### config.mk
export PLATFORM = asap7
export DESIGN_NAME = reset_boot_sequencer
export DESIGN_NICKNAME = d
export VERILOG_FILES = /design/src/rtl/reset_boot_sequencer_pkg.sv /design/src/rtl/reset_boot_sequencer_clk_en_divider.sv /design/src/rtl/reset_boot_sequencer.sv
export SDC_FILE = /design/constraint.sdc
export NUM_CORES = 1
export LEC_CHECK = 0
export BUFFER_PORTS_ARGS = -buffer_cell BUFx3_ASAP7_75t_R
export CAP_MARGIN = 5
export CORE_ASPECT_RATIO = 1.5
export CORE_MARGIN = 2
export CORE_UTILIZATION = 41
export CORNER = BC
export DETAILED_ROUTE_END_ITERATION = 8
export GPL_TIMING_DRIVEN = 0
export HOLD_SLACK_MARGIN = 6.0
export PLACE_DENSITY = 0.64
export SYNTH_ARGS = -nofsm -noshare
export SYNTH_HDL_FRONTEND = slang
export SYNTH_HIERARCHICAL = 1
export SYNTH_MINIMUM_KEEP_SIZE = 0
export SYNTH_SLANG_ARGS = --single-unit
### constraint.sdc
# times in ps, capacitances in fF
create_clock -name clk -period 327 [get_ports clk]
set_clock_uncertainty 10 [all_clocks]
set_input_delay 32.7 -clock clk [delete_from_list [all_inputs] [get_ports clk]]
set_output_delay 32.7 -clock clk [all_outputs]
set_load 1 [all_outputs]
### src/rtl/reset_boot_sequencer_pkg.sv
// Shared types and helpers for the staged reset / boot sequencer.
package rst_seq_pkg;

    // Largest number of reset domains the sequencer can drive.
    localparam int MAX_DOMAINS = 8;

    // Sequencer FSM states.
    typedef enum logic [2:0] {
        HOLD     = 3'd0,
        STAGE    = 3'd1,
        RUN      = 3'd2,
        SW_HOLD  = 3'd3,
        SW_STAGE = 3'd4
    } seq_state_e;

    // Width of a down-counter able to hold the largest of three reload values.
    function automatic int cnt_width(input int a, input int b, input int c);
        int m;
        m = a;
        if (b > m) begin
            m = b;
        end
        if (c > m) begin
            m = c;
        end
        return $clog2(m) + 1;
    endfunction

    // Isolates the lowest set bit of a domain vector (zero in, zero out).
    function automatic logic [MAX_DOMAINS-1:0] lowest_set(input logic [MAX_DOMAINS-1:0] v);
        return v & (~v + {{(MAX_DOMAINS-1){1'b0}}, 1'b1});
    endfunction

endpackage

### src/rtl/reset_boot_sequencer_clk_en_divider.sv
// Clock-enable strobe and divided clock, free-running once reset has settled.
module clk_en_divider #(
    parameter int DIV_RATIO = 1
) (
    input  logic clk,
    input  logic reset,
    input  logic run,
    output logic clk_en,
    output logic clk_div
);

    localparam int DW = $clog2(DIV_RATIO) + 1;
    localparam logic [DW-1:0] LAST = DW'(DIV_RATIO - 1);

    if (DIV_RATIO < 1) begin : g_bad_div
        $error("clk_en_divider: DIV_RATIO must be >= 1");
    end

    logic [DW-1:0] cnt_q, cnt_d;
    logic          en_q, en_d;
    logic          div_q, div_d;

    // Next-state: count to DIV_RATIO-1, strobe and toggle the divided clock on wrap.
    always_comb begin
        cnt_d = cnt_q;
        en_d  = 1'b0;
        div_d = div_q;
        if (run) begin
            if (cnt_q == LAST) begin
                cnt_d = {DW{1'b0}};
                en_d  = 1'b1;
                div_d = ~div_q;
            end else begin
                cnt_d = cnt_q + {{(DW-1){1'b0}}, 1'b1};
                en_d  = 1'b0;
            end
        end else begin
            cnt_d = cnt_q;
        end
    end

    // Divider state registers.
    always_ff @(posedge clk or posedge reset) begin
        if (reset) begin
            cnt_q <= {DW{1'b0}};
            en_q  <= 1'b0;
            div_q <= 1'b0;
        end else begin
            cnt_q <= cnt_d;
            en_q  <= en_d;
            div_q <= div_d;
        end
    end

    assign clk_en  = en_q;
    assign clk_div = div_q;

endmodule

### src/rtl/reset_boot_sequencer.sv
// Staged multi-domain reset generator with masked software reset and clock divider.
module reset_boot_sequencer
    import rst_seq_pkg::*;
#(
    parameter int NUM_DOMAINS     = 2,
    parameter int CYCLES          = 20,
    parameter int STAGE_GAP       = 4,
    parameter int SW_RESET_CYCLES = 8,
    parameter int DIV_RATIO       = 1
) (
    input  logic                   clk,
    input  logic                   reset,
    input  logic                   sw_reset_req,
    input  logic [NUM_DOMAINS-1:0] sw_reset_mask,
    output logic [NUM_DOMAINS-1:0] reset_o,
    output logic                   clk_en,
    output logic                   clk_div,
    output logic                   ready,
    output logic                   busy,
    output logic                   sw_reset_ack
);

    localparam int CNT_W = cnt_width(CYCLES, STAGE_GAP, SW_RESET_CYCLES);
    localparam logic [CNT_W-1:0] CNT_ONE   = CNT_W'(1);
    localparam logic [CNT_W-1:0] HOLD_LOAD = CNT_W'(CYCLES);
    localparam logic [CNT_W-1:0] GAP_LOAD  = CNT_W'(STAGE_GAP);
    localparam logic [CNT_W-1:0] SW_LOAD   = CNT_W'(SW_RESET_CYCLES);
    localparam logic [NUM_DOMAINS-1:0] DOM_ONES = {NUM_DOMAINS{1'b1}};
    localparam logic [NUM_DOMAINS-1:0] DOM_ZERO = {NUM_DOMAINS{1'b0}};

    if (NUM_DOMAINS < 1 || NUM_DOMAINS > MAX_DOMAINS) begin : g_bad_domains
        $error("reset_boot_sequencer: NUM_DOMAINS must be 1..8");
    end
    if (CYCLES < 1 || STAGE_GAP < 1 || SW_RESET_CYCLES < 1) begin : g_bad_timing
        $error("reset_boot_sequencer: CYCLES, STAGE_GAP, SW_RESET_CYCLES must be >= 1");
    end

    logic [1:0]             sync_q, sync_d;
    logic                   prev_req_q, prev_req_d;
    seq_state_e             state_q, state_d;
    logic [CNT_W-1:0]       cnt_q, cnt_d;
    logic [NUM_DOMAINS-1:0] reset_o_q, reset_o_d;
    logic                   ready_q, ready_d;
    logic                   busy_q, busy_d;
    logic                   ack_q, ack_d;
    logic                   zero_ack_q, zero_ack_d;

    logic                   run_s;
    logic                   req_rise_s;
    logic                   expired_s;
    logic [NUM_DOMAINS-1:0] low_s;
    logic [NUM_DOMAINS-1:0] rel_s;

    assign run_s      = ~sync_q[1];
    assign req_rise_s = sw_reset_req & ~prev_req_q;
    assign expired_s  = (cnt_q <= CNT_ONE);
    // Domains still asserted are exactly the ones waiting for release, so the
    // next one to let go is always the lowest set bit of reset_o.
    assign low_s      = NUM_DOMAINS'(lowest_set(MAX_DOMAINS'(reset_o_q)));
    assign rel_s      = reset_o_q & ~low_s;

    // Reset-release synchroniser and request edge history.
    always_comb begin
        sync_d     = {sync_q[0], 1'b0};
        prev_req_d = sw_reset_req;
    end

    // Staging FSM: next state, shared down-counter and registered outputs.
    always_comb begin
        state_d    = state_q;
        cnt_d      = cnt_q;
        reset_o_d  = reset_o_q;
        ready_d    = ready_q;
        busy_d     = busy_q;
        ack_d      = 1'b0;
        zero_ack_d = 1'b0;
        if (run_s) begin
            if (cnt_q != {CNT_W{1'b0}}) begin
                cnt_d = cnt_q - CNT_ONE;
            end else begin
                cnt_d = cnt_q;
            end
            case (state_q)
                HOLD, STAGE: begin
                    if (expired_s) begin
                        reset_o_d = rel_s;
                        cnt_d     = GAP_LOAD;
                        if (rel_s == DOM_ZERO) begin
                            state_d = RUN;
                            ready_d = 1'b1;
                            busy_d  = 1'b0;
                        end else begin
                            state_d = STAGE;
                        end
                    end else begin
                        state_d = state_q;
                    end
                end
                RUN: begin
                    if (zero_ack_q) begin
                        ack_d   = 1'b1;
                        ready_d = 1'b1;
                        busy_d  = 1'b0;
                    end else if (req_rise_s) begin
                        ready_d = 1'b0;
                        busy_d  = 1'b1;
                        if (sw_reset_mask != DOM_ZERO) begin
                            reset_o_d = sw_reset_mask;
                            cnt_d     = SW_LOAD;
                            state_d   = SW_HOLD;
                        end else begin
                            zero_ack_d = 1'b1;
                        end
                    end else begin
                        state_d = RUN;
                    end
                end
                SW_HOLD, SW_STAGE: begin
                    if (expired_s) begin
                        reset_o_d = rel_s;
                        cnt_d     = GAP_LOAD;
                        if (rel_s == DOM_ZERO) begin
                            state_d = RUN;
                            ack_d   = 1'b1;
                            ready_d = 1'b1;
                            busy_d  = 1'b0;
                        end else begin
                            state_d = SW_STAGE;
                        end
                    end else begin
                        state_d = state_q;
                    end
                end
                default: begin
                    state_d   = HOLD;
                    cnt_d     = HOLD_LOAD;
                    reset_o_d = DOM_ONES;
                    ready_d   = 1'b0;
                    busy_d    = 1'b1;
                end
            endcase
        end else begin
            cnt_d = cnt_q;
        end
    end

    // Sequencer state registers; asynchronous reset restarts the power-on hold.
    always_ff @(posedge clk or posedge reset) begin
        if (reset) begin
            sync_q     <= 2'b11;
            prev_req_q <= 1'b1;
            state_q    <= HOLD;
            cnt_q      <= HOLD_LOAD;
            reset_o_q  <= DOM_ONES;
            ready_q    <= 1'b0;
            busy_q     <= 1'b1;
            ack_q      <= 1'b0;
            zero_ack_q <= 1'b0;
        end else begin
            sync_q     <= sync_d;
            prev_req_q <= prev_req_d;
            state_q    <= state_d;
            cnt_q      <= cnt_d;
            reset_o_q  <= reset_o_d;
            ready_q    <= ready_d;
            busy_q     <= busy_d;
            ack_q      <= ack_d;
            zero_ack_q <= zero_ack_d;
        end
    end

    clk_en_divider #(
        .DIV_RATIO (DIV_RATIO)
    ) u_div (
        .clk     (clk),
        .reset   (reset),
        .run     (run_s),
        .clk_en  (clk_en),
        .clk_div (clk_div)
    );

    assign reset_o      = reset_o_q;
    assign ready        = ready_q;
    assign busy         = busy_q;
    assign sw_reset_ack = ack_q;

endmodule
## Yosys cells after proc, flatten, opt, wreduce, memory -nomap -nowiden

Cells that the tools add are included.

| storage, ports and cells | value |
|---|---|
| register bits after elaboration | 21 |
| bits of input ports | 5 |
| output and inout port bits | 7 |
| logic and storage cells | 91 |

| operators by class | value |
|---|---|
| $add $sub $neg | 3 |
| $lt $le $gt $ge | 1 |
| eq/ne operators | 13 |
| mux-type cells | 42 |
| bitwise gates (word level) | 9 |
| reduce and logical (&&, ||, !) cells | 11 |

Operators by type and width:

| kind | number |
|---|---|
| $mux W6 | 5 |
| $mux W1 | 20 |
| $mux W3 | 6 |
| $pmux W6 S2 | 1 |
| $mux W2 | 5 |
| $ne A2 B2 Y1 const B | 5 |
| $reduce_and A5 Y1 | 2 |
| $pmux W3 S3 | 1 |
| $eq A3 B2 Y1 const B | 2 |
| $le A6 B1 Y1 const B | 1 |
| $ne A3 B3 Y1 const B | 2 |
| $pmux W1 S2 | 3 |
| $reduce_bool A6 Y1 | 1 |
| $sub A6 B1 Y6 const B | 1 |
| $and A2 B2 Y2 | 2 |
| $ne A2 B1 Y1 const B | 2 |
| $not A1 Y1 | 4 |
| $not A2 Y2 | 2 |
| $pmux W2 S2 | 1 |
| $reduce_and A4 Y1 | 1 |
| $reduce_or A2 Y1 | 2 |
| $reduce_or A4 Y1 | 1 |
| $eq A3 B1 Y1 const B | 1 |
| $eq A3 B3 Y1 const B | 1 |
| other kinds (7) | 7 |

## Depth between registers and ports, before layout

Gate-level depths: netlist of run 1.

| logic depth | value |
|---|---|
| depth in word-level cells | 10 |
| gate-level depth with buffers | 6 |
| depth with buffers taken out | 5 |

## By module

The synthesis of run 1 kept the hierarchy.

Modules (own cells, without submodules):

| module | instances | cells an instance | area an instance (sq um) | sequential area each (sq um) |
|---|---|---|---|---|
| reset_boot_sequencer | 1 | 113 | 15.703 | 6.823 |
| clk_en_divider | 1 | 7 | 1.108 | 0.758 |

## Least setup slack after synthesis of run 1

Ideal clock, no wire load.

| path | value |
|---|---|
| path kind | flip-flop to flip-flop |
| start point | register state_q[2] |
| end point | register state_q[1] |
| library setup time | 14.8 ps |
| arrival time | 175.4 ps |
| data required time | 302.2 ps |
| setup slack | 126.7 ps |
| stages on the path, launching flop included | 7 |
| buffers on the path | 1 |
| period minus slack after synthesis | 200.3 ps |
| path through | DFFASRHQNx1 > NAND2x2 > OR5x1 > OA211x2 > BUFx6f > NAND2x1 > AO32x2 |

| on the way | value |
|---|---|
| longest elaborated chain between the ends | 4 |
| elaborated cells between the ends (all ways) | 13 |
| those cells by class | 8 x eq/ne; 1 x mux; 4 x reduce/logical |

RTL lines:

| item | line | text |
|---|---|---|
| from (decl) | reset_boot_sequencer.sv:40 | `seq_state_e state_q, state_d;` |
| from (signal assigned) | reset_boot_sequencer.sv:162 | `state_q <= state_d;` |
| $eq A3 B1 Y1 (tied with other cells) | reset_boot_sequencer.sv:83 | `case (state_q)` |
| $reduce_or A2 Y1 | reset_boot_sequencer.sv:83 |  |
| $ne A2 B2 Y1 (no line) | n/a |  |
| $reduce_and A5 Y1 (no line) | n/a |  |

Several ways; a longest one is shown, not always the timed one.
A chain may end at the register's enable or synchronous reset.

## Final worst setup path of run 1

| path | value |
|---|---|
| start point | register state_q[2] |
| end point | register reset_o_q[1], in the netlist reset_o[1] |

| on the way | value |
|---|---|
| longest elaborated chain between the ends | 4 |
| elaborated cells between the ends (all ways) | 12 |
| those cells by class | 8 x eq/ne; 1 x mux; 3 x reduce/logical |

RTL lines:

| item | line | text |
|---|---|---|
| $eq A3 B2 Y1 (tied with other cells) | reset_boot_sequencer.sv:83 |  |
| $reduce_or A4 Y1 (no line) | n/a |  |
| $ne A2 B1 Y1 (no line) | n/a |  |
| $reduce_and A5 Y1 (no line) | n/a |  |
| to (signal assigned) | reset_boot_sequencer.sv:164 | `reset_o_q <= reset_o_d;` |
| to (decl) | reset_boot_sequencer.sv:42 | `logic [NUM_DOMAINS-1:0] reset_o_q, reset_o_d;` |

Several ways; a longest one is shown, not always the timed one.

==> results of run 1 <==
[sequential cells by signal, indices dropped and copies added, names as in the netlist, 2 cells and up]
name / count
sync_q: 2
state_q: 3
cnt_q: 6
reset_o: 2
[final cells by class]
type	count	area (µm²)
repair buffers	16	1.33
clock buffers	4	0.394
tie cells	21	0.919
flip-flops and latches	20	7.58
plain buffers	5	0.467
well taps	56	1.63
fillers	228	17.8
multi-input cells	72	7.76
inverters	20	0.875
[kinds of logic after synthesis]
kind of cell / share of synthesized area (%)
AOI/OAI and AO/OA: 24.8
xor gates and xnor gates: 1.04
buffers and inverters: 7.98
DFF: 45.1
other: 0.781
and+or+nand+nor: 20.3
[through the flow]
step | power [W] | util (%) | worst slack, ps | instances
global placement | 0.000413 | 52.1 | 120 | 205
global route | 0.000489 | 54.0 | 111 | 214
CTS | 0.000472 | 54.0 | 116 | 214
finish | 0.000470 | 54.0 | 116 | 214
detailed placement | 0.000417 | 52.1 | 120 | 205
floorplan | 0.000373 | - | 127 | 138
[routing by layer]
| metal | wire length, µm | share of wire (%) | up-vias |
|---|---|---|---|
| M3 | 175 | 59 | 52 |
| M6 | 0 | 0 | 0 |
| M1 | - | - | 463 |
| M7 | 0 | 0 | - |
| M2 | 94 | 31 | 665 |
| M4 | 16 | 5.4 | 14 |
| M5 | 12 | 4.0 | 0 |
[power groups by stage]
stage          clock network, W  registers, W  logic [W]
3_5_place_dp                  0      0.000160   0.000257
5_1_grt               0.0000587      0.000160   0.000271
3_3_place_gp                  0      0.000159   0.000254
2_1_floorplan                 0      0.000156   0.000217
4_1_cts               0.0000557      0.000158   0.000259
6_report              0.0000556      0.000157   0.000258
[worst max-delay path, stage by stage, from the launching register on]
cell and delay, ps:
DFFASRHQNx1_ASAP7_75t_R 63, INVx1_ASAP7_75t_R 24, OA21x2_ASAP7_75t_R 28, OA22x2_ASAP7_75t_R 20, BUFx3_ASAP7_75t_R 18, AND4x1_ASAP7_75t_R 24
AO21x1_ASAP7_75t_R 13
[cell usage in the layout (no fill, tap or decap), drive strengths merged]
cell,count
NOR2,4
OR2,3
OA21,9
AO21,8
NAND2,8
TIELO,1
OR4,2
OR5,1
OA22,1
TIEHI,20
INV,20
OA31,1
OA211,4
AO32,3
AND3,5
OAI21,5
AO221,1
BUF,25
XNOR2,1
OR3,4
AND5,1
AOI21,1
AND2,3
AND4,2
OAI22,1
DFFASRHQN,20
NAND3,2
AOI211,2
[worst paths after layout]
kind                         startpoint           end  slack (ps)  depth (start not counted)
setup reg to reg             state_q[2]    reset_o[1]         116                          6
hold / removal             sw_reset_req    prev_req_q           9                          3
max in group asynchronous         reset    prev_req_q         229                          3
min in group asynchronous         reset  u_div/clk_en          18                          5
hold reg to reg               sync_q[0]     sync_q[1]          22                          1
setup / recovery             state_q[2]    reset_o[1]         116                          6
[what timing repair did]
item | in CTS | in global routing
setup buffers | 0 | 0
hold buffers | 5 | 0
endpoints found under the hold margin | 3 | 0
==> results.rst, run 1 <==
.. list-table::
   :header-rows: 1

   * - Metric
     - Value
   * - Result of the run
     - completed
   * - Combinational cell fraction of total power
     - between 50 and 60%
   * - Slew at the pin with the worst max-slew slack
     - about 130 ps
   * - Prevailing post-synth register cell
     - DFFASRHQNx1_ASAP7_75t_R
   * - CTS H-Tree Depth
     - 1
   * - Clock net sink count
     - 20
   * - Area grow syn2layout
     - 24.6%
   * - Hold crit path type
     - in2reg
   * - Detailed-route vias per instance
     - approximately 5.6
   * - Number of hold violations in the final report
     - 0
   * - Setup Viol. Count Final
     - 0
   * - Yosys top cell area share
     - between 40% and 50%
   * - M2 capacity usage during global routing
     - 6.40%
   * - Overall die area
     - roughly 110 µm²
   * - Final worst hold slack
     - approximately 8.9 ps
   * - Internal cell power
     - 0.000279 W
   * - RSZ-0062 raised after global routing
     - false
   * - Post-CTS clock slew at the launch and capture registers of the worst setup and hold paths
     - between 20 and 30 ps
   * - Total of max-cap violations
     - 0
   * - Biggest area contributors in the synthesized netlist
     - DFFASRHQNx1_ASAP7_75t_R (45%), OA21x2_ASAP7_75t_R (5.5%), INVx1_ASAP7_75t_R (5.2%)
   * - Mapped Avg Cell Area
     - approximately 0.14 µm²
   * - Post-route ant nets
     - 0
   * - Final Max Tran Viols
     - 0
   * - Initial Utilization
     - ~43%
   * - Post-DR wirelength/cell
     - around 1.4 µm
   * - Total via count after detailed routing
     - roughly 1,200
   * - Overall fraction of global-route tracks in use
     - under 10%
   * - Portion of total power attributed to the clock network
     - between 10% and 20%
   * - Std cell rows
     - 28
   * - Number of buffers added on ports
     - 11
   * - Worst-case clock buffer depth
     - 2
   * - Static leakage
     - 9.51 nW
   * - Clock root buffer
     - BUFx2_ASAP7_75t_R
   * - Syn Inst Count
     - 120
   * - Crit path arrival time
     - 225 ps
   * - Reg power frac
     - around 33%
   * - Global-route M3 utilization
     - under 10%
   * - Fraction of final layout cells sized beyond drive strength 1
     - between 30% and 40%
   * - Class of the most critical setup path
     - reg2reg
   * - Switching power of the nets
     - between 0.00015 and 0.0002 W
   * - Worst-Skew Late Latency
     - approximately 35 ps
   * - Number of detailed-routing iterations run before antenna repair
     - 2
   * - Peak supply drop
     - 6870 µV
   * - Number of gates resized after CTS
     - 0
   * - Yosys warnings
     - 33
   * - GR Util M4
     - approximately 1.1%
   * - Routed Wire Length
     - around 300 µm
   * - Setup crit start kind
     - register
   * - Most instantiated cells after synthesis
     - DFFASRHQNx1_ASAP7_75t_R (20), INVx1_ASAP7_75t_R (20), OA21x2_ASAP7_75t_R (9), AO21x1_ASAP7_75t_R (8), NAND2x1_ASAP7_75t_R (7)
   * - Proportion of synthesized flip-flops having asynchronous set or reset
     - 100%
   * - Height of the die
     - 11.8 µm
   * - CORE AREA
     - ~39 µm²
   * - Total inserted antenna cells
     - 0
   * - Cell type with the highest aggregate area in the netlist
     - DFFASRHQNx1_ASAP7_75t_R
   * - Highest-utilization routing layer at the global route stage
     - M3
   * - Cell area after technology mapping
     - around 17 µm²
   * - First-pass GRT wire length
     - ~520 µm
   * - Switching Fraction
     - around two fifths
   * - Fraction of the yosys area taken by sequential cells
     - between 40% and 50%
   * - Post-DP Area
     - slightly above 20 µm²
   * - Cell Pwr Density
     - about 22,000 nW/µm²
   * - Chip Width
     - around 9 µm
   * - Maximum number of pins on one net before global-route repair
     - 19
   * - Post-layout min period
     - 211 ps
   * - Number of remaining DRC errors
     - 0
   * - Final global-route overflow total
     - 0
   * - Post-layout instance area
     - 21.0 µm²
   * - Critical-path maximum fanout
     - 9
   * - Nature of the critical path endpoint
     - register
   * - Clock buffers created by TritonCTS
     - 3
   * - TritonCTS clock tree
     - built
   * - Max_slew headroom
     - between 50 and 60%
   * - Number of nets in the layout
     - roughly 160
   * - Required time reported for the critical path endpoint
     - ~340 ps
   * - Final sum of negative setup slack
     - 0 ps
   * - Placer's final routability congestion estimate
     - approximately 0.52
   * - Number of top-level pins
     - 12
   * - Post-route clock period utilization
     - 64.7%
   * - Post-detailed-placement half-perimeter wirelength
     - between 200 and 250 µm
   * - FF+latch count, synth
     - 20
   * - Number of DRC markers in iteration 0
     - 26
   * - Vias in the first global route
     - 1,153
   * - Distinct cell type count of the synthesized netlist
     - 33
   * - Achievable clock frequency
     - approximately 4.7 GHz
Power figures use the tool's default switching activity.
==> run 2, diff against run 1 <==
ABC_AREA = 1   (was unset)
PLACE_DENSITY = 0.63   (was 0.64)
clock period = 200 ps   (was 327 ps; I/O delays follow)
==> run 2 against run 1 <==
Compared with the run above:
- design area rose by 27%
- die area grew 16%
- critical path depth rose by 2
- final cell count rose by 23%
- flip-flop and latch count is the same
- highest routed layer unchanged
- sequential share of layout area down 7.6 points
- combinational power grew to 2.8 times the previous value
- wire length rose by 22%
- critical endpoint is now reset_o[0]
- synthesized area rose by 26%
==> results.rst, run 2 <==
.. list-table::
   :header-rows: 1

   * - Metric
     - Value
   * - Compound-Gate Fraction of Synth Area
     - 18.9% (-5.9 points)
   * - Number of remaining DRC errors
     - 0 (unchanged)
   * - Final global-route overflow total
     - 0 (unchanged)
   * - Result of the run
     - completed
   * - Hold crit path type
     - in2async
   * - Largest registers
     - cnt_q (6), state_q (3)
   * - Area grow syn2layout
     - 25.3%
   * - Proportion of synthesized flip-flops having asynchronous set or reset
     - 100% (unchanged)
   * - Xor and xnor fraction of the mapped netlist area
     - 3.10% (+2.1 points)
   * - First-pass GRT wire length
     - 595 µm (+15%)
   * - Critical R2R Launch
     - state_q[0]
   * - Most used cells in the layout excluding fill and tap cells
     - NAND2x1_ASAP7_75t_R (22), INVx1_ASAP7_75t_R (20), DFFASRHQNx1_ASAP7_75t_R (20), TIEHIx1_ASAP7_75t_R (20)
   * - Post-route ant nets
     - 0 (unchanged)
   * - Total via count after detailed routing
     - 1,338 (+12%)
   * - Overall die area
     - 126 µm² (+16%)
   * - Placer's final routability congestion estimate
     - 0.507 (-3.3%)
   * - Slew at the pin with the worst max-slew slack
     - 132 ps (+1.95 ps)
   * - Overall fraction of global-route tracks in use
     - 3.65% (+0.10 points)
   * - Clock buffers created by TritonCTS
     - 3 (unchanged)
   * - Routed M3 length
     - 212 µm (+21%)
   * - Most instantiated cells after synthesis
     - NAND2x1_ASAP7_75t_R (22), DFFASRHQNx1_ASAP7_75t_R (20), INVx1_ASAP7_75t_R (20), OAI21x1_ASAP7_75t_R (17), NOR2x1_ASAP7_75t_R (14)
   * - Share of synthesized cell area in full adder, half adder and majority cells
     - 0% (unchanged)
   * - Height of the die
     - 12.8 µm (+8.1%)
   * - CTS H-Tree Depth
     - 1 (unchanged)
   * - Maximum number of pins on one net before global-route repair
     - 19 (unchanged)
   * - Required time reported for the critical path endpoint
     - 213 ps (-127 ps)
   * - Destination of the worst register-to-register timing path
     - reset_o[0]
   * - Prevailing post-synth register cell
     - DFFASRHQNx1_ASAP7_75t_R
   * - Chip Width
     - 9.87 µm (+6.9%)
   * - Routed length on M2
     - 119 µm (+27%)
   * - CORE AREA
     - 48.4 µm² (+25%)
   * - Post-CTS clock slew at the launch and capture registers of the worst setup and hold paths
     - 28 ps (+2 ps)
   * - Post-route clock period utilization
     - 97.1% (+32 points)
   * - Number of top-level pins
     - 12 (unchanged)
   * - Yosys top cell area share
     - 35.8% (-9.3 points)
   * - Simple-gate share of the synthesized area
     - 32.9% (+13 points)
   * - Cell type with the highest aggregate area in the netlist
     - DFFASRHQNx1_ASAP7_75t_R
   * - RSZ-0062 raised after global routing
     - false
   * - M4 wire length
     - 20 µm (+25%)
   * - Cell Pwr Density
     - 38,900 nW/µm² (+73%)
   * - Reg2Reg Depth
     - 8 (+2)
   * - Reg with most FFs
     - cnt_q
   * - Vias in the first global route
     - 1,308 (+13%)
   * - Total inserted antenna cells
     - 0 (unchanged)
   * - Clock net sink count
     - 20 (unchanged)
   * - Number of flip-flops under the largest register name
     - 6 (unchanged)
   * - Number of DRC markers in iteration 0
     - 14 (-46%)
   * - Fraction of the yosys area taken by sequential cells
     - 35.8% (-9.3 points)
   * - Static leakage
     - 13.8 nW (+45%)
   * - Overall Power
     - 0.00103 W (+120%)
   * - Routed Wire Length
     - 364 µm (+22%)
   * - Final worst hold slack
     - 15.8 ps (+6.88 ps)
   * - Number of hold violations in the final report
     - 0 (unchanged)
   * - Nature of the critical path endpoint
     - register
   * - Utilization after layout
     - 54.8% (+0.79 points)
   * - Post-layout min period
     - 194 ps (-17.3 ps)
   * - Leading cell type in the layout, fill and taps excluded
     - NAND2x1_ASAP7_75t_R
   * - Minimum setup slack among reg-to-reg paths
     - 6 ps (-110 ps)
   * - Most numerous cell in the Yosys netlist
     - NAND2x1_ASAP7_75t_R
   * - Number of nets in the layout
     - 207 (+26%)
   * - Main combinational cell family by area after synthesis
     - simple AND/OR/NAND/NOR gates
   * - Max_slew headroom
     - 58.7% (-0.61 points)
   * - Yosys warnings
     - 33 (unchanged)
   * - Class of the most critical setup path
     - reg2reg
   * - FILL cells
     - 271 (+19%)
   * - TritonCTS clock tree
     - built
   * - Crit path arrival time
     - 208 ps (-17 ps)
   * - Top sig layer
     - M5
   * - Mapped Avg Cell Area
     - 0.141 µm² (+0.68%)
   * - Distinct cell type count of the synthesized netlist
     - 25 (-24%)
   * - Fraction of final layout cells sized beyond drive strength 1
     - 28.9% (-2.2 points)
   * - Final Max Tran Viols
     - 0 (unchanged)
   * - Biggest area contributors in the synthesized netlist
     - DFFASRHQNx1_ASAP7_75t_R (36%), OAI21x1_ASAP7_75t_R (9.4%), NAND2x1_ASAP7_75t_R (9.1%)
   * - Total of max-cap violations
     - 0 (unchanged)
   * - Std cell rows
     - 31 (+11%)
   * - Post-DR wirelength/cell
     - 1.38 µm (-0.94%)
   * - Post-detailed-placement half-perimeter wirelength
     - 292 µm (+22%)
   * - Clock root buffer
     - BUFx2_ASAP7_75t_R
   * - Cell area after technology mapping
     - 21.2 µm² (+26%)
   * - Detailed-route vias per instance
     - 5.09 (-8.8%)
   * - Number of buffers added on ports
     - 11 (unchanged)
   * - FF+latch count, synth
     - 20 (unchanged)
   * - Syn Inst Count
     - 150 (+25%)
   * - Post-DP Area
     - 24.7 µm² (+22%)
   * - Peak supply drop
     - 19,100 µV (+180%)
   * - Setup Viol. Count Final
     - 0 (unchanged)
   * - Number of detailed-routing iterations run before antenna repair
     - 2 (unchanged)
   * - Achievable clock frequency
     - 5.15 GHz (+8.9%)
   * - Post-layout instance area
     - 26.5 µm² (+27%)
   * - Setup crit start kind
     - register
   * - Worst-case clock buffer depth
     - 2 (unchanged)
   * - Worst-Skew Late Latency
     - 36 ps (about the same)
   * - Critical-path maximum fanout
     - 5 (-4)
   * - Initial Utilization
     - 43.7% (+0.40 points)
==> run 2: per-stage QoR <==
step	cells	setup TNS, ps	setup slack [ps]
2_1_floorplan	168	0	4.33
3_3_place_gp	241	-25.0	-6.49
3_5_place_dp	241	-35.5	-9.01
4_1_cts	257	0	0.880
5_1_grt	263	0	0.528
6_report	263	0	5.79
==> run 2: final cells by class <==
type / count / area (µm²) / area share, %
Buffer: 3 / 0.583 / 2.20
Clock buffer: 3 / 0.219 / 0.825
Clock inverter: 1 / 0.0729 / 0.275
Inverter: 24 / 1.22 / 4.62
Multi-Input combinational cell: 100 / 11.6 / 43.8
Sequential cell: 20 / 7.58 / 28.6
Tap cell: 62 / 1.81 / 6.82
Tie cell: 21 / 0.919 / 3.47
Timing Repair Buffer: 29 / 2.49 / 9.41
==> run 2: how the worst max path moves through the flow <==
stage	start	cells after the start	slack [ps]	end
finish	state_q[0]	8	6	reset_o[0]
global route	state_q[0]	8	0.5	reset_o[0]
CTS	sync_q[1]	5	0.9	reset_o[1]
detailed placement	state_q[1]	7	-9	reset_o[0]
global placement	state_q[1]	7	-6	reset_o[0]
floorplan	state_q[1]	7	4	reset_o[0]
==> run 2: cells by family after synthesis <==
family | count (synthesis)
AO/OA/AOI/OAI | 34
XOR/XNOR | 4
buffers and inverters | 27
flip-flops | 20
other | 3
AND/OR/NAND/NOR | 62
==> run 2: layer usage <==
metal,vias to the layer above,global-route usage (%)
M7,-,0
M6,0,0
M5,0,1.30
M4,14,1.08
M3,53,8.43
M2,724,6.69
M1,547,-
==> run 2: repair_timing <==
item                                   4_1_cts  5_1_grt
setup endpoints to repair                    6        5
setup buffers                                3        4
endpoints found under the hold margin       15        2
pin swaps                                    0        2
hold buffers                                 9        2
resized for setup                            0        1
==> run 2: critical path, stage by stage (launching register included) <==
cell and delay (ps):
DFFASRHQNx1_ASAP7_75t_R 46, BUFx12_ASAP7_75t_R 23, INVx6_ASAP7_75t_R 8, NAND2x2_ASAP7_75t_R 9, NAND2x2_ASAP7_75t_R 13, OAI21x1_ASAP7_75t_R 20
NAND2x2_ASAP7_75t_R 22, OAI21x1_ASAP7_75t_R 13, NAND2x2_ASAP7_75t_R 11
==> run 2: power breakdown <==
group | leakage [nW] | switching (W) | internal (W)
Combinational | 11.3 | 0.000431 | 0.000289
Sequential | 2.24 | 0.0000392 | 0.000195
Clock | 0.179 | 0.0000527 | 0.0000234
==> run 3, diff against run 2 <==
==> constraint.sdc (replaced) <==
# times in ps, capacitances in fF
create_clock -name clk -period 200 [get_ports clk]
set_clock_uncertainty 10 [all_clocks]
set_input_delay 40 -clock clk [delete_from_list [all_inputs] [get_ports clk]]
set_output_delay 40 -clock clk [all_outputs]
set_load 1 [all_outputs]
==> run 3 against run 2 <==
Compared with the run above:
- power is essentially flat
- non-clock buffer count shrank 7
- final cell count shrank 2.7%
- design area shrank 1.8%
- via count shrank 2.5%
- worst hold slack lost 4.3 ps
- combinational power is essentially flat
- register-to-register slack is essentially flat
- global-route usage shrank 0.066 points
- clock power grew 0.5%
- sequential share of layout area grew 0.53 points
==> results.rst, run 3 (same netlist as run 2, synthesis figures left out) <==
.. list-table::
   :header-rows: 1

   * - Metric
     - Value
   * - Slew at the pin with the worst max-slew slack
     - 132 ps (+0.0169 ps)
   * - Clock buffers created by TritonCTS
     - 3 (unchanged)
   * - Class of the most critical setup path
     - reg2reg
   * - Post-detailed-placement half-perimeter wirelength
     - 292 µm (unchanged)
   * - Most used cells in the layout excluding fill and tap cells
     - NAND2x1_ASAP7_75t_R (22), INVx1_ASAP7_75t_R (20), DFFASRHQNx1_ASAP7_75t_R (20), TIEHIx1_ASAP7_75t_R (20)
   * - Fraction of final layout cells sized beyond drive strength 1
     - 26.3% (-2.6 points)
   * - Leading cell type in the layout, fill and taps excluded
     - NAND2x1_ASAP7_75t_R
   * - Number of DRC markers in iteration 0
     - 13 (-1)
   * - Initial Utilization
     - 43.7% (unchanged)
   * - Static leakage
     - 13.5 nW (-2.0%)
   * - Pre-CTS setup slack
     - -9.01 ps (unchanged)
   * - CORE AREA
     - 48.4 µm² (unchanged)
   * - Number of flip-flops under the largest register name
     - 6 (unchanged)
   * - Clock root buffer
     - BUFx2_ASAP7_75t_R
   * - Number of detailed-routing iterations run before antenna repair
     - 2 (unchanged)
   * - Placer's final routability congestion estimate
     - 0.507 (unchanged)
   * - Cell Pwr Density
     - 39,600 nW/µm² (+1.9%)
   * - Result of the run
     - completed
   * - Reg with most FFs
     - cnt_q
   * - Nature of the critical path endpoint
     - register
   * - Final Max Tran Viols
     - 0 (unchanged)
   * - Area grow syn2layout
     - 23.0%
   * - Vias in the first global route
     - 1,279 (-2.2%)
   * - Achievable clock frequency
     - 5.12 GHz (-0.63%)
   * - Setup crit start kind
     - register
   * - TritonCTS clock tree
     - built
   * - Peak supply drop
     - 19,200 µV (+0.58%)
   * - Post-DR wirelength/cell
     - 1.40 µm (+1.3%)
   * - Max_slew headroom
     - 58.7% (about the same)
   * - Overall die area
     - 126 µm² (unchanged)
   * - Chip Width
     - 9.87 µm (unchanged)
   * - Total of max-cap violations
     - 0 (unchanged)
   * - Worst-case clock buffer depth
     - 2 (unchanged)
   * - Largest registers
     - cnt_q (6), state_q (3)
   * - Number of top-level pins
     - 12 (unchanged)
   * - Required time reported for the critical path endpoint
     - 213 ps (about the same)
   * - Std cell rows
     - 31 (unchanged)
   * - Overall fraction of global-route tracks in use
     - 3.58% (-0.066 points)
   * - Detailed-route vias per instance
     - 5.10 (+0.20%)
   * - Total inserted antenna cells
     - 0 (unchanged)
   * - Maximum number of pins on one net before global-route repair
     - 19 (unchanged)
   * - Final sum of negative setup slack
     - 0 ps (unchanged)
   * - CTS H-Tree Depth
     - 1 (unchanged)
   * - Critical-path maximum fanout
     - 5 (unchanged)
   * - Routed Wire Length
     - 359 µm (-1.4%)
   * - Post-route ant nets
     - 0 (unchanged)
   * - Worst-Skew Late Latency
     - 36 ps (about the same)
   * - Final global-route overflow total
     - 0 (unchanged)
   * - Height of the die
     - 12.8 µm (unchanged)
   * - Total via count after detailed routing
     - 1,305 (-2.5%)
   * - Post-layout instance area
     - 26.0 µm² (-1.8%)
   * - FILL cells
     - 272 (+0.37%)
   * - Post-CTS clock slew at the launch and capture registers of the worst setup and hold paths
     - 29 ps (about the same)
   * - Setup slack of the critical path after layout
     - 4.56 ps (-1.22 ps)
   * - Hold crit path type
     - in2async
   * - Number of remaining DRC errors
     - 0 (unchanged)
   * - Post-DP Area
     - 24.7 µm² (unchanged)
   * - Number of nets in the layout
     - 200 (-3.4%)
   * - Number of buffers added on ports
     - 11 (unchanged)
   * - Number of hold violations in the final report
     - 0 (unchanged)
   * - Post-route clock period utilization
     - 97.7% (+0.61 points)
   * - Post-layout min period
     - 195 ps (+1.22 ps)
   * - Number of gates resized after CTS
     - 0 (unchanged)
   * - First-pass GRT wire length
     - 585 µm (-1.7%)
   * - Setup Viol. Count Final
     - 0 (unchanged)
   * - Clock net sink count
     - 20 (unchanged)
   * - Crit path arrival time
     - 209 ps (about the same)
   * - Overall Power
     - 0.00103 W (about the same)
-- run 3: changes by cell type in the layout (fill, tap and decap cells not counted) --
cell                 previous run  this run
BUFx12_ASAP7_75t_R              1         0
BUFx2_ASAP7_75t_R              14         7
BUFx12f_ASAP7_75t_R             1         2
-- run 3: final cells by class --
cell class / instances / area (µm²) / share of cell area, %
clock inverters: 1 / 0.0729 / 0.280
repair buffers: 22 / 1.98 / 7.62
flip-flops and latches: 20 / 7.58 / 29.1
well taps: 62 / 1.81 / 6.95
plain buffers: 3 / 0.612 / 2.35
multi-input cells: 100 / 11.6 / 44.6
inverters: 24 / 1.22 / 4.71
clock buffers: 3 / 0.219 / 0.840
tie cells: 21 / 0.919 / 3.53
-- run 3: power breakdown --
part           switching, W  internal, W   total, W
combinational      0.000431     0.000288   0.000719
sequential        0.0000410     0.000195   0.000236
clock             0.0000531    0.0000234  0.0000765
-- run 3: through the flow --
stage / hold slack [ps] / util (%) / instances
after global routing: 9.67 / 53.8 / 256
final: 11.5 / 53.8 / 256
after CTS: 11.0 / 53.0 / 252
after global placement: 21.0 / 51.1 / 241
after detailed placement: 21.8 / 51.1 / 241
after floorplan: 16.9 / - / 168
-- run 3: final timing paths --
path	from	cells after the start	endpoint	slack, ps
worst max-delay path	state_q[0]	8	reset_o[0]	5
max in group asynchronous	reset	3	cnt_q[2]	95
worst min-delay path	reset	4	u_div/clk_en	12
worst min register to register	sync_q[0]	1	sync_q[1]	22
min in group clk	sw_reset_req	3	prev_req_q	16
worst max register to register	state_q[0]	8	reset_o[0]	5
-- run 3: layer usage --
| metal | vias to the layer above | part of all wire [%] | track usage (%) | routed length (µm) |
|---|---|---|---|---|
| M1 | 533 | - | - | - |
| M2 | 713 | 33 | 6.60 | 117 |
| M3 | 45 | 58 | 8.26 | 209 |
| M4 | 14 | 6.1 | 1.21 | 22 |
| M5 | 0 | 2.8 | 1.11 | 10 |
| M6 | 0 | 0 | 0 | 0 |
| M7 | - | 0 | 0 | 0 |
-- run 3: critical path, cell delays in order (launching register included) --
cell and delay [ps]:
DFFASRHQNx1_ASAP7_75t_R 52, BUFx12f_ASAP7_75t_R 20, INVx6_ASAP7_75t_R 8, NAND2x2_ASAP7_75t_R 9
NAND2x2_ASAP7_75t_R 13, OAI21x1_ASAP7_75t_R 20, NAND2x2_ASAP7_75t_R 22, OAI21x1_ASAP7_75t_R 13
NAND2x2_ASAP7_75t_R 10
-- run 3: repair_timing --
action                                 in CTS  in global routing
cloned                                      0                  0
setup endpoints to repair                   6                  5
endpoints found under the hold margin       3                  0
hold buffers                                4                  0
pin swaps                                   0                  2
setup buffers                               3                  4
